==> config.mk <==
export PLATFORM = asap7
export DESIGN_NAME = update_counter_ctrl_flat
export DESIGN_NICKNAME = d
export VERILOG_FILES = /design/src/rtl/update_counter_ctrl_if.sv /design/src/rtl/update_counter_ctrl.sv /design/src/flat_wrapper.sv
export SDC_FILE = /design/constraint.sdc
export NUM_CORES = 1
export LEC_CHECK = 0
export BUFFER_PORTS_ARGS = -buffer_cell BUFx2_ASAP7_75t_R
export CAP_MARGIN = 15
export CORE_MARGIN = 1
export CORE_UTILIZATION = 45
export CORNER = BC
export CTS_CLUSTER_DIAMETER = 25
export DETAILED_ROUTE_END_ITERATION = 8
export PLACE_DENSITY = 0.83
export SYNTH_ARGS = -nofsm -noshare
export SYNTH_HDL_FRONTEND = slang
export SYNTH_SLANG_ARGS = --single-unit
==> constraint.sdc <==
# times in ps, capacitances in fF
create_clock -name clk_i -period 370 [get_ports clk_i]
set_input_delay 18.5 -clock clk_i [delete_from_list [all_inputs] [get_ports clk_i]]
set_output_delay 18.5 -clock clk_i [all_outputs]
set_load 2 [all_outputs]
==> src/rtl/update_counter_ctrl_if.sv <==
// Consumer-side address stream of the update counter controller: address,
// valid/ready handshake and per-beat position information.
interface update_counter_ctrl_if #(
  parameter int unsigned CsrDataWidth = 32
);
  logic [CsrDataWidth-1:0] addr;
  logic                    addr_valid;
  logic                    addr_ready;
  logic                    sample_last;
  logic [CsrDataWidth-1:0] elem_idx;
  logic [CsrDataWidth-1:0] sample_idx;

  modport master (
    output addr, addr_valid, sample_last, elem_idx, sample_idx,
    input  addr_ready
  );

  modport slave (
    input  addr, addr_valid, sample_last, elem_idx, sample_idx,
    output addr_ready
  );
endinterface

==> src/rtl/update_counter_ctrl.sv <==
// Job sequencer for the item-memory address counter: latches a job config,
// drives the counter controls and walks num_samples x num_elem address beats.
module update_counter_ctrl #(
  parameter int unsigned CsrDataWidth = 32
) (
  input  logic                    clk_i,
  input  logic                    rst_ni,
  input  logic                    start_i,
  input  logic                    stop_i,
  input  logic                    wait_ack_i,
  input  logic [CsrDataWidth-1:0] num_elem_i,
  input  logic [CsrDataWidth-1:0] num_samples_i,
  input  logic [CsrDataWidth-1:0] start_count_i,
  input  logic                    sample_ack_i,
  output logic                    cnt_en_o,
  output logic                    cnt_start_o,
  output logic                    cnt_clr_o,
  output logic [CsrDataWidth-1:0] cnt_max_count_o,
  output logic [CsrDataWidth-1:0] cnt_start_count_o,
  input  logic [CsrDataWidth-1:0] cnt_addr_i,
  input  logic                    cnt_addr_valid_i,
  output logic                    cnt_addr_ready_o,
  update_counter_ctrl_if.master   addr_if,
  output logic                    busy_o,
  output logic                    done_o
);

  typedef enum logic [2:0] {
    IDLE,
    LOAD,
    RUN,
    PAUSE,
    DONE
  } state_e;

  localparam logic [CsrDataWidth-1:0] One = CsrDataWidth'(1);

  state_e                  state_q, state_d;
  logic [CsrDataWidth-1:0] num_elem_q, num_samples_q, start_count_q;
  logic [CsrDataWidth-1:0] elem_idx_q, elem_idx_d;
  logic [CsrDataWidth-1:0] sample_idx_q, sample_idx_d;
  logic                    cfg_load;
  logic                    run_active;
  logic                    fire;
  logic                    last_elem;
  logic                    last_sample;

  // The handshake is only open in RUN; this hides the counter's stale address
  // during LOAD and its wrapped address during PAUSE/DONE.
  assign run_active       = (state_q == RUN) && !stop_i;
  assign addr_if.addr_valid = run_active && cnt_addr_valid_i;
  assign cnt_addr_ready_o = run_active && addr_if.addr_ready;
  assign fire             = addr_if.addr_valid && addr_if.addr_ready;

  assign last_elem   = (elem_idx_q == num_elem_q - One);
  assign last_sample = (sample_idx_q == num_samples_q - One);

  assign addr_if.addr        = cnt_addr_i;
  assign addr_if.sample_last = (state_q == RUN) && last_elem;
  assign addr_if.elem_idx    = elem_idx_q;
  assign addr_if.sample_idx  = sample_idx_q;

  assign cnt_max_count_o   = num_elem_q;
  assign cnt_start_count_o = start_count_q;
  assign busy_o            = (state_q != IDLE);

  always_comb begin
    // NOTE: every signal driven here gets a default first, so no path through
    // the case statement can leave one unassigned and infer a latch.
    state_d      = state_q;
    elem_idx_d   = elem_idx_q;
    sample_idx_d = sample_idx_q;
    cfg_load     = 1'b0;
    cnt_en_o     = 1'b0;
    cnt_start_o  = 1'b0;
    cnt_clr_o    = 1'b0;
    done_o       = 1'b0;

    if (stop_i && (state_q != IDLE)) begin
      // Abort wins over everything, including the done pulse.
      cnt_clr_o    = 1'b1;
      state_d      = IDLE;
      elem_idx_d   = '0;
      sample_idx_d = '0;
    end else begin
      case (state_q)
        IDLE: begin
          if (start_i && !stop_i) begin
            cfg_load = 1'b1;
            state_d  = ((num_elem_i != '0) && (num_samples_i != '0)) ? LOAD : DONE;
          end
        end
        LOAD: begin
          cnt_en_o    = 1'b1;
          cnt_start_o = 1'b1;
          state_d     = RUN;
        end
        RUN: begin
          cnt_en_o = 1'b1;
          if (fire) begin
            if (last_elem) begin
              elem_idx_d = '0;
              if (last_sample) begin
                sample_idx_d = '0;
                state_d      = DONE;
              end else begin
                sample_idx_d = sample_idx_q + One;
                if (wait_ack_i) state_d = PAUSE;
              end
            end else begin
              elem_idx_d = elem_idx_q + One;
            end
          end
        end
        PAUSE: begin
          cnt_en_o = 1'b1;
          if (sample_ack_i) state_d = RUN;
        end
        DONE: begin
          done_o  = 1'b1;
          state_d = IDLE;
        end
        default: state_d = IDLE;
      endcase
    end
  end

  // NOTE: state registers use non-blocking assignments so every flop samples
  // the pre-edge values regardless of process evaluation order.
  always_ff @(posedge clk_i or negedge rst_ni) begin
    if (!rst_ni) begin
      state_q       <= IDLE;
      num_elem_q    <= '0;
      num_samples_q <= '0;
      start_count_q <= '0;
      elem_idx_q    <= '0;
      sample_idx_q  <= '0;
    end else begin
      state_q      <= state_d;
      elem_idx_q   <= elem_idx_d;
      sample_idx_q <= sample_idx_d;
      if (cfg_load) begin
        num_elem_q    <= num_elem_i;
        num_samples_q <= num_samples_i;
        start_count_q <= start_count_i;
      end
    end
  end

endmodule

==> src/flat_wrapper.sv <==
// flat-port wrapper written by rule: the top's interface ports become plain ports
module update_counter_ctrl_flat 
#(
  parameter int unsigned CsrDataWidth = 32
)
  (clk_i, rst_ni, start_i, stop_i, wait_ack_i, num_elem_i, num_samples_i, start_count_i, sample_ack_i, cnt_en_o, cnt_start_o, cnt_clr_o, cnt_max_count_o, cnt_start_count_o, cnt_addr_i, cnt_addr_valid_i, cnt_addr_ready_o, busy_o, done_o, addr_if_addr, addr_if_addr_valid, addr_if_sample_last, addr_if_elem_idx, addr_if_sample_idx, addr_if_addr_ready);
  update_counter_ctrl_if #(.CsrDataWidth(CsrDataWidth)) addr_if_i ();
  input  logic clk_i;
  input  logic rst_ni;
  input  logic start_i;
  input  logic stop_i;
  input  logic wait_ack_i;
  input  logic [CsrDataWidth-1:0] num_elem_i;
  input  logic [CsrDataWidth-1:0] num_samples_i;
  input  logic [CsrDataWidth-1:0] start_count_i;
  input  logic sample_ack_i;
  output logic cnt_en_o;
  output logic cnt_start_o;
  output logic cnt_clr_o;
  output logic [CsrDataWidth-1:0] cnt_max_count_o;
  output logic [CsrDataWidth-1:0] cnt_start_count_o;
  input  logic [CsrDataWidth-1:0] cnt_addr_i;
  input  logic cnt_addr_valid_i;
  output logic cnt_addr_ready_o;
  output logic busy_o;
  output logic done_o;
  output wire logic [$bits(addr_if_i.addr)-1:0] addr_if_addr;
  output wire logic [$bits(addr_if_i.addr_valid)-1:0] addr_if_addr_valid;
  output wire logic [$bits(addr_if_i.sample_last)-1:0] addr_if_sample_last;
  output wire logic [$bits(addr_if_i.elem_idx)-1:0] addr_if_elem_idx;
  output wire logic [$bits(addr_if_i.sample_idx)-1:0] addr_if_sample_idx;
  input wire logic [$bits(addr_if_i.addr_ready)-1:0] addr_if_addr_ready;
  assign addr_if_addr = addr_if_i.addr;
  assign addr_if_addr_valid = addr_if_i.addr_valid;
  assign addr_if_sample_last = addr_if_i.sample_last;
  assign addr_if_elem_idx = addr_if_i.elem_idx;
  assign addr_if_sample_idx = addr_if_i.sample_idx;
  assign addr_if_i.addr_ready = addr_if_addr_ready;
  update_counter_ctrl #(.CsrDataWidth(CsrDataWidth)) u_core (.clk_i(clk_i), .rst_ni(rst_ni), .start_i(start_i), .stop_i(stop_i), .wait_ack_i(wait_ack_i), .num_elem_i(num_elem_i), .num_samples_i(num_samples_i), .start_count_i(start_count_i), .sample_ack_i(sample_ack_i), .cnt_en_o(cnt_en_o), .cnt_start_o(cnt_start_o), .cnt_clr_o(cnt_clr_o), .cnt_max_count_o(cnt_max_count_o), .cnt_start_count_o(cnt_start_count_o), .cnt_addr_i(cnt_addr_i), .cnt_addr_valid_i(cnt_addr_valid_i), .cnt_addr_ready_o(cnt_addr_ready_o), .addr_if(addr_if_i), .busy_o(busy_o), .done_o(done_o));
endmodule
==> impl_metrics.env, run 1 <==
export IMPL_grt_pass1_wl_um=7120
export IMPL_critPathBufInv=1
export IMPL_slew_viol_final=0
export IMPL_routed_wl_um=4700
export IMPL_cts_buffer_depth=2
export IMPL_max_freq_mhz=2720
export IMPL_grt_pass1_vias=13600
export IMPL_hold_path_class="in2reg"
export IMPL_portBuffers=239
export IMPL_final_area_um2=215
export IMPL_min_from="num_elem_i[8]"
export IMPL_dpl_worst_slack_ps=7.89
export IMPL_period_share=0.995
export IMPL_p_per_area_nw_per_um2=18400
export IMPL_cp_top_family="simple AND/OR/NAND/NOR gates"
export IMPL_clk_pin_slew_worst_paths_ps=17
export IMPL_drc=0
export IMPL_fin_ws_ps=2.00
export IMPL_r2r_end="u_core.addr_if.sample_idx[17]"
export IMPL_r2r_slack_ps=8
export IMPL_yosysTopAreaCell="DFFASRHQNx1"
export IMPL_insertion_delay_ps=67
export IMPL_die_x_um=20.7
export IMPL_nets=2025
export IMPL_worstPathArrival_ps=350
export IMPL_ys_ff_latch=163
export IMPL_cp_start_kind="flop"
export IMPL_synth_cells=1172
export IMPL_core_um2=348
export IMPL_area_delta_synth_final_pct=36.3
export IMPL_leakagePower_nw=120
export IMPL_path_cells="AND3x2, AND4x2, AND3x4, XNOR2x2, AO21x1, AO22x1, OA211x2, AND5x1, AND4x1, BUFx3"
export IMPL_p_sw_frac=0.390
export IMPL_ant_nets=0
export IMPL_power_frac_seq=0.269
export IMPL_status="finished, final reports clean"
export IMPL_dpl_instance_area_um2=185
export IMPL_dp_hpwl_um=3230
export IMPL_place_congestion=0.605
export IMPL_rsz0062_at_grt="true"
export IMPL_vias_per_cell=7.10
export IMPL_die_h_um=20.7
export IMPL_cts_tree="done"
export IMPL_holdPathStages=5
export IMPL_start_util=0.454
export IMPL_synth_top_cells_by_area="DFFASRHQNx1 (39%), XNOR2x2 (7.8%), AO21x1 (6.9%)"
export IMPL_final_common_cell="BUFx2"
export IMPL_worstMarginPinSlew_ps=126
export IMPL_p_comb_frac=0.574
export IMPL_hold_viol_final=0
export IMPL_core_rowCount=69
export IMPL_synth_top_area_share=0.391
export IMPL_p_sw_mw=1.55
export IMPL_setup_tns_ps=0
export IMPL_drt_pass1_iter_count=4
export IMPL_cts_root_buf="BUFx4"
export IMPL_grt_usage=0.130
export IMPL_cp_num_cells=10
export IMPL_ys_warn_count=1
export IMPL_setup_viol=0
export IMPL_worstPathMaxFanout=5
export IMPL_syn_avg_cell_area_um2=0.135
export IMPL_synthFlopType="DFFASRHQNx1"
export IMPL_slowest_stage="DFFASRHQNx1"
export IMPL_p_clk_frac=0.157
export IMPL_holdPathEnd="u_core.cnt_max_count_o[8]"
export IMPL_grt_max_degree=62
export IMPL_syn_area_um2=158
export IMPL_drt_initial_drc_count=273
export IMPL_overflow=0
export IMPL_maxSlewHeadroom=0.605
export IMPL_async_flop_share=1.00
export IMPL_finalClockSkew_ps=5.49
export IMPL_n_fill_cell=1590
export IMPL_mostFrequentLayoutCells="BUFx2 (543), DFFASRHQNx1 (163), TIEHIx1 (163)"
export IMPL_cpPeakStageDelay_ps=53
export IMPL_die_area_um2=430
export IMPL_cts_num_sinks=163
export IMPL_drive_above_1_share=0.484
export IMPL_post_route_min_period_ps=368
export IMPL_synth_cell_types=37
export IMPL_intPower_mw=2.42
export IMPL_critPathRequiredTime_ps=352
export IMPL_numCtsBuffers=17
export IMPL_htreeDepth=4
export IMPL_cap_viol_max_count=0
export IMPL_io_pins=304
export IMPL_antennaDiodeCount=0
export IMPL_timing_rr_start="u_core.cnt_max_count_o[3]"
export IMPL_crit_path_end_kind="output pin"
export IMPL_path_class="reg2out"
export IMPL_vdd_drop_max_v=0.00549
export IMPL_dr_total_vias=14500
export IMPL_rr_worst_depth=11
export IMPL_seq_area_frac_synth=0.391
export IMPL_drt_wirelength_per_cell_um=2.30
==> cell type report <==
cell class / instances / area, um^2 / share of cell area
sequential: 163 / 61.8 / 0.287
multi-input combinational: 773 / 83.7 / 0.389
inverter: 148 / 6.47 / 0.0300
clock inverter: 9 / 0.802 / 0.00372
timing repair buffer: 623 / 47.1 / 0.218
tap: 138 / 4.02 / 0.0187
clock buffer: 23 / 4.43 / 0.0206
tie: 163 / 7.13 / 0.0331
==> through the flow <==
stage               std cells  hold WS (ps)  power [mW]  utilization
detailed placement       1679          34.6        3.08        0.533
global placement         1679          34.4        3.05        0.533
floorplan                1334          1.60        2.62            -
CTS                      2031         0.302        3.90        0.616
finish                   2040          2.88        3.97        0.619
global route             2040         0.299        4.07        0.619
==> how the worst max path moves through the flow <==
stage                                     to                      start
5_1_grt                  addr_if_sample_last  u_core.cnt_max_count_o[4]
3_5_place_dp   u_core.addr_if.sample_idx[11]  u_core.cnt_max_count_o[0]
2_1_floorplan  u_core.addr_if.sample_idx[20]  u_core.cnt_max_count_o[4]
6_report                 addr_if_sample_last  u_core.cnt_max_count_o[8]
4_1_cts                  addr_if_sample_last  u_core.cnt_max_count_o[2]
3_3_place_gp   u_core.addr_if.sample_idx[11]  u_core.cnt_max_count_o[0]
==> cell usage after synthesis (all sizes together), types with 18 or more instances <==
cell type,n
OR4,34
OR2,24
OR3,39
AND2,92
NOR2,50
AND3,64
AND4,47
INV,148
AO21,124
OAI21,21
DFFASRHQN,163
AND5,26
BUF,87
OR5,18
AO32,18
NAND2,35
XNOR2,78
XOR2,39
==> routing by layer <==
layer  global-route usage  vias up  routed length (um)  share of wire
M1                      -     5251                   -              -
M2                  0.261     7719                1420           0.30
M3                  0.289     1233                2490           0.53
M4                 0.0419      261                 589           0.13
M5                 0.0367       14                 191          0.041
M6                0.00175        2                   5         0.0011
M7                0.00170        -                   7         0.0015
==> flip-flops by register name (all words and copies together), names as in the netlist <==
register	flops
u_core.state_q	3
u_core.addr_if.elem_idx	32
u_core.addr_if.sample_idx	32
u_core.cnt_start_count_o	32
u_core.cnt_max_count_o	32
u_core.num_samples_q	32
==> power groups by stage <==
stage	Clock [mW]	Combinational, mW	Sequential, mW
2_1_floorplan	0	1.54	1.07
3_3_place_gp	0	1.97	1.08
3_5_place_dp	0	1.99	1.09
4_1_cts	0.624	2.21	1.06
5_1_grt	0.642	2.35	1.08
6_report	0.622	2.28	1.07
==> cells by family after synthesis <==
group,synth area share
compound gates,0.135
xor+xnor,0.119
buf+inv,0.0821
simple gates,0.273
flops,0.391
other cells,0.000277
==> tightest hold or removal path, cell delays in order <==
cell and delay [ps]:
BUFx2 11, BUFx2 13, BUFx2 13, AND2x2 15, AO21x1 13
==> repair_timing <==
item | in CTS | in global routing
gates cloned | 0 | 0
pin swaps | 4 | 6
endpoints found under the setup margin | 1 | 6
resized for setup | 4 | 5
hold buffers | 303 | 1
hold endpoints to repair | 176 | 1
setup buffers | 17 | 8
No activity file was read; power rests on OpenSTA's default activity.
==> inputs of run 2 (changes only) <==
--- a/config.mk
+++ b/config.mk
@@ -8,11 +8,11 @@
 export BUFFER_PORTS_ARGS = -buffer_cell BUFx2_ASAP7_75t_R
 export CAP_MARGIN = 15
 export CORE_MARGIN = 1
-export CORE_UTILIZATION = 45
+export CORE_UTILIZATION = 40
 export CORNER = BC
 export CTS_CLUSTER_DIAMETER = 25
 export DETAILED_ROUTE_END_ITERATION = 8
-export PLACE_DENSITY = 0.83
+export PLACE_DENSITY = 0.76
 export SYNTH_ARGS = -nofsm -noshare
 export SYNTH_HDL_FRONTEND = slang
 export SYNTH_SLANG_ARGS = --single-unit
==> impl_metrics.env, run 2 (synthesis results as in run 1) <==
export IMPL_status="finished, final reports clean"
export IMPL_cts_tree="done"
export IMPL_antennaDiodeCount=0
export IMPL_grt_max_degree=67
export IMPL_drive_above_1_share=0.489
export IMPL_m3_usage=0.264
export IMPL_mostFrequentLayoutCells="BUFx2 (546), DFFASRHQNx1 (163), TIEHIx1 (163)"
export IMPL_hold_path_class="in2reg"
export IMPL_nets=2032
export IMPL_core_rowCount=73
export IMPL_utilization=0.554
export IMPL_final_common_cell="BUFx2"
export IMPL_dpl_instance_area_um2=186
export IMPL_cp_top_family="simple AND/OR/NAND/NOR gates"
export IMPL_setup_tns_ps=0
export IMPL_n_fill_cell=1849
export IMPL_drt_pass1_iter_count=4
export IMPL_p_sw_frac=0.397
export IMPL_p_per_area_nw_per_um2=18200
export IMPL_core_um2=391
export IMPL_rsz0062_at_grt="true"
export IMPL_crit_path_end_kind="flop"
export IMPL_insertion_delay_ps=66
export IMPL_p_comb_frac=0.578
export IMPL_dr_total_vias=14600
export IMPL_grt_pass1_vias=13400
export IMPL_stdcell_count=2055
export IMPL_clk_pin_slew_worst_paths_ps=14
export IMPL_m4_usage=0.0380
export IMPL_finalClockSkew_ps=3.91
export IMPL_die_x_um=21.9
export IMPL_htreeDepth=4
export IMPL_place_congestion=0.621
export IMPL_cap_viol_max_count=0
export IMPL_vdd_drop_max_v=0.00615
export IMPL_worstPathMaxFanout=15
export IMPL_cp_start_kind="flop"
export IMPL_hold_viol_final=0
export IMPL_die_h_um=21.9
export IMPL_start_util=0.405
export IMPL_area_delta_synth_final_pct=36.9
export IMPL_critPathRequiredTime_ps=429
export IMPL_intPower_mw=2.37
export IMPL_cts_root_buf="BUFx4"
export IMPL_grtUsagem2=0.239
export IMPL_numCtsBuffers=17
export IMPL_cpPeakStageDelay_ps=49
export IMPL_path_cells="BUFx3, AND5x1, AND4x2, AND4x1, XNOR2x2, OR5x1, OR4x2, AND2x4, BUFx6f, OR3x1, AO32x1"
export IMPL_period_share=0.984
export IMPL_dp_cells=1695
export IMPL_setup_viol=0
export IMPL_worstPathArrival_ps=423
export IMPL_leakagePower_nw=120
export IMPL_slowest_stage="DFFASRHQNx1"
export IMPL_critPathBufInv=2
export IMPL_worstMarginPinSlew_ps=171
export IMPL_ant_nets=0
export IMPL_routed_wl_um=4800
export IMPL_grt_busiest_layer="M3"
export IMPL_maxSlewHeadroom=0.465
export IMPL_dp_hpwl_um=3400
export IMPL_p_sw_mw=1.56
export IMPL_io_pins=304
export IMPL_drt_wirelength_per_cell_um=2.34
export IMPL_post_route_min_period_ps=364
export IMPL_p_clk_frac=0.150
export IMPL_vias_per_cell=7.09
export IMPL_grt_pass1_wl_um=7150
export IMPL_max_freq_mhz=2750
export IMPL_drt_initial_drc_count=356
export IMPL_die_area_um2=479
export IMPL_portBuffers=239
export IMPL_power_frac_seq=0.272
export IMPL_final_area_um2=216
export IMPL_cts_buffer_depth=2
export IMPL_grt_usage=0.119
export IMPL_cts_num_sinks=163
export IMPL_whs_ps=3.26
export IMPL_slew_viol_final=0
export IMPL_drc=0
export IMPL_fin_ws_ps=5.84
export IMPL_path_class="reg2reg"
export IMPL_dpl_worst_slack_ps=7.63
export IMPL_overflow=0
export IMPL_total_power_mw=3.94
[run 2: cell type report]
cell class,instances,area [um^2],area share
well taps,146,4.26,0.0197
multi-input cells,773,84.1,0.389
clock inverters,13,1.41,0.00653
tie cells,163,7.13,0.0329
flip-flops and latches,163,61.8,0.286
inverters,148,6.47,0.0299
repair buffers,630,47.6,0.220
clock buffers,19,3.72,0.0172
[run 2: worst register-to-register path, stage delays in order (launching register included)]
cell         delay, ps
DFFASRHQNx1         49
BUFx3               19
AND5x1              37
AND4x2              34
AND4x1              25
XNOR2x2             28
OR5x1               35
OR4x2               39
AND2x4              24
BUFx6f              21
OR3x1               25
AO32x1              24
[run 2: final timing paths]
kind / from / to / slack [ps] / depth (start not counted)
worst max-delay path: u_core.cnt_max_count_o[4] / u_core.addr_if.sample_idx[17] / 6 / 11
worst min-delay path: wait_ack_i / u_core.state_q[0] / 3 / 6
worst max register to register: u_core.cnt_max_count_o[4] / u_core.addr_if.sample_idx[17] / 6 / 11
worst min register to register: u_core.cnt_start_count_o[28] / u_core.cnt_start_count_o[28] / 49 / 2
max in group asynchronous: rst_ni / u_core.cnt_start_count_o[23] / 296 / 5
min in group asynchronous: rst_ni / u_core.addr_if.elem_idx[6] / 9 / 5
[run 2: power groups by stage]
stage               logic, mW  clock network [mW]  registers, mW
detailed placement       2.01                   0           1.09
global placement         1.99                   0           1.08
floorplan                1.54                   0           1.07
CTS                      2.23               0.598           1.07
global route             2.34               0.616           1.08
finish                   2.28               0.591           1.07
[run 2: timing repair]
action	in CTS	in global routing
setup buffers	14	8
gates cloned	0	0
pin swaps	6	5
gates resized for setup	8	7
endpoints found under the hold margin	164	0
setup endpoints to repair	1	27
hold buffers	309	0
[run 2: routing by layer]
layer	part of all wire	routed length (um)	vias up
M3	0.53	2530	1292
M1	-	-	5265
M4	0.13	602	252
M2	0.31	1470	7733
M5	0.041	197	24
M7	0	0	-
M6	0.0012	6	0
==> inputs of run 3 (changes only) <==
--- a/config.mk
+++ b/config.mk
@@ -13,6 +13,7 @@
 export CTS_CLUSTER_DIAMETER = 25
 export DETAILED_ROUTE_END_ITERATION = 8
 export PLACE_DENSITY = 0.76
+export REMOVE_ABC_BUFFERS = 1
 export SYNTH_ARGS = -nofsm -noshare
 export SYNTH_HDL_FRONTEND = slang
 export SYNTH_SLANG_ARGS = --single-unit
==> impl_metrics.env, run 3 (synthesis results as in run 1) <==
export IMPL_routed_wl_um=4730
export IMPL_rsz0062_at_grt="true"
export IMPL_worstMarginPinSlew_ps=225
export IMPL_grt_pass1_vias=13700
export IMPL_io_pins=304
export IMPL_insertion_delay_ps=69
export IMPL_core_um2=391
export IMPL_cts_buffer_depth=2
export IMPL_finalClockSkew_ps=6.51
export IMPL_cpPeakStageDelay_ps=50
export IMPL_cp_top_family="simple AND/OR/NAND/NOR gates"
export IMPL_leakagePower_nw=121
export IMPL_final_common_cell="BUFx2"
export IMPL_ant_nets=0
export IMPL_max_freq_mhz=2710
export IMPL_core_rowCount=73
export IMPL_maxSlewHeadroom=0.298
export IMPL_dr_total_vias=14300
export IMPL_cts_tree="done"
export IMPL_setup_viol=0
export IMPL_area_delta_synth_final_pct=38.3
export IMPL_drc=0
export IMPL_total_power_mw=3.93
export IMPL_dp_hpwl_um=3320
export IMPL_hold_path_class="in2async"
export IMPL_vdd_drop_max_v=0.00506
export IMPL_htreeDepth=4
export IMPL_worstPathMaxFanout=7
export IMPL_start_util=0.405
export IMPL_drt_pass1_iter_count=7
export IMPL_period_share=0.997
export IMPL_hold_viol_final=0
export IMPL_overflow=0
export IMPL_nets=2053
export IMPL_path_cells="AND4x2, AND4x2, AND5x1, XNOR2x2, AO21x1, NOR3x1, AND5x1, AND4x1, BUFx3"
export IMPL_portBuffers=239
export IMPL_vias_per_cell=6.88
export IMPL_crit_path_end_kind="output pin"
export IMPL_path_class="reg2out"
export IMPL_numCtsBuffers=17
export IMPL_drt_initial_drc_count=344
export IMPL_cts_num_sinks=163
export IMPL_critPathBufInv=1
export IMPL_status="finished, final reports clean"
export IMPL_cts_root_buf="BUFx4"
export IMPL_worstPathArrival_ps=351
export IMPL_cap_viol_max_count=0
export IMPL_grt_usage=0.119
export IMPL_critPathRequiredTime_ps=352
export IMPL_clk_pin_slew_worst_paths_ps=14
export IMPL_grt_pass1_wl_um=7140
export IMPL_die_h_um=21.9
export IMPL_slowest_stage="DFFASRHQNx1"
export IMPL_post_route_min_period_ps=369
export IMPL_mostFrequentLayoutCells="BUFx2 (572), DFFASRHQNx1 (163), TIEHIx1 (163)"
export IMPL_die_x_um=21.9
export IMPL_whs_ps=3.99
export IMPL_slew_viol_final=0
export IMPL_antennaDiodeCount=0
export IMPL_p_per_area_nw_per_um2=18000
export IMPL_drive_above_1_share=0.492
export IMPL_grt_max_degree=55
export IMPL_place_congestion=0.575
export IMPL_die_area_um2=479
export IMPL_drt_wirelength_per_cell_um=2.28
export IMPL_cp_start_kind="flop"
[run 3: changes by cell type in the layout (fill, tap and decap cells not counted), sizes merged]
cell,delta
AND2,+2
BUF,+19
CKINVDC,+4
INV,-4
[run 3: path summary, 6_finish.rpt]
path                                              start                       endpoint  slack (ps)  depth (start not counted)
max                           u_core.cnt_max_count_o[1]            addr_if_sample_last         0.9                          9
min                                              rst_ni  u_core.addr_if.sample_idx[31]           4                          5
max reg2reg                   u_core.cnt_max_count_o[1]  u_core.addr_if.sample_idx[24]           5                         10
min reg2reg                u_core.cnt_start_count_o[16]   u_core.cnt_start_count_o[16]          48                          2
max in group asynchronous                        rst_ni       u_core.num_samples_q[25]         276                          5
min in group clk_i                               stop_i              u_core.state_q[2]           5                          5
[run 3: stage by stage]
step | setup TNS [ps] | instances | cell area [um^2] | setup slack (ps) | util
floorplan | -3392 | 1247 | 159 | -34.7 | -
detailed placement | 0 | 1693 | 186 | 6.52 | 0.477
global route | -13.1 | 2076 | 219 | -10.2 | 0.560
global placement | 0 | 1693 | 186 | 11.7 | 0.477
CTS | -0.384 | 2068 | 218 | -0.384 | 0.557
finish | 0 | 2076 | 219 | 0.934 | 0.560
[run 3: routing by layer]
layer | routed length (um) | share of wire | GRT usage | vias up
M1 | - | - | - | 5310
M2 | 1510 | 0.32 | 0.240 | 7673
M3 | 2470 | 0.52 | 0.258 | 1035
M4 | 521 | 0.11 | 0.0447 | 226
M5 | 197 | 0.042 | 0.0322 | 26
M6 | 28 | 0.0059 | 0.00675 | 4
M7 | 0 | 0 | 0 | -
[run 3: timing repair]
| action | 4_1_cts | 5_1_grt |
|---|---|---|
| hold buffers | 332 | 2 |
| setup endpoints to repair | 1 | 30 |
| endpoints found under the hold margin | 164 | 2 |
| setup buffers | 11 | 4 |
| resized for setup | 6 | 4 |
| cloned | 0 | 2 |
| pin swaps | 10 | 4 |
[run 3: final cells by class]
cell class                 instances  area, um^2
fill                            1841         172
multi-input combinational        775        84.0
sequential                       163        61.8
timing repair buffer             649        48.9
tie                              163        7.13
inverter                         148        6.47
tap                              146        4.26
clock buffer                      19        3.62
clock inverter                    13        2.45
[run 3: tightest hold or removal path: cells and delay by family]
kind / cells / cell delay, ps
buffers and inverters: 5 / 70
[run 3: report_power, final]
group / switching (mW) / total (mW) / internal [mW]
clock: 0.303 / 0.605 / 0.301
sequential: 0.207 / 1.07 / 0.864
combinational: 1.05 / 2.26 / 1.21
total: 1.56 / 3.93 / 2.37
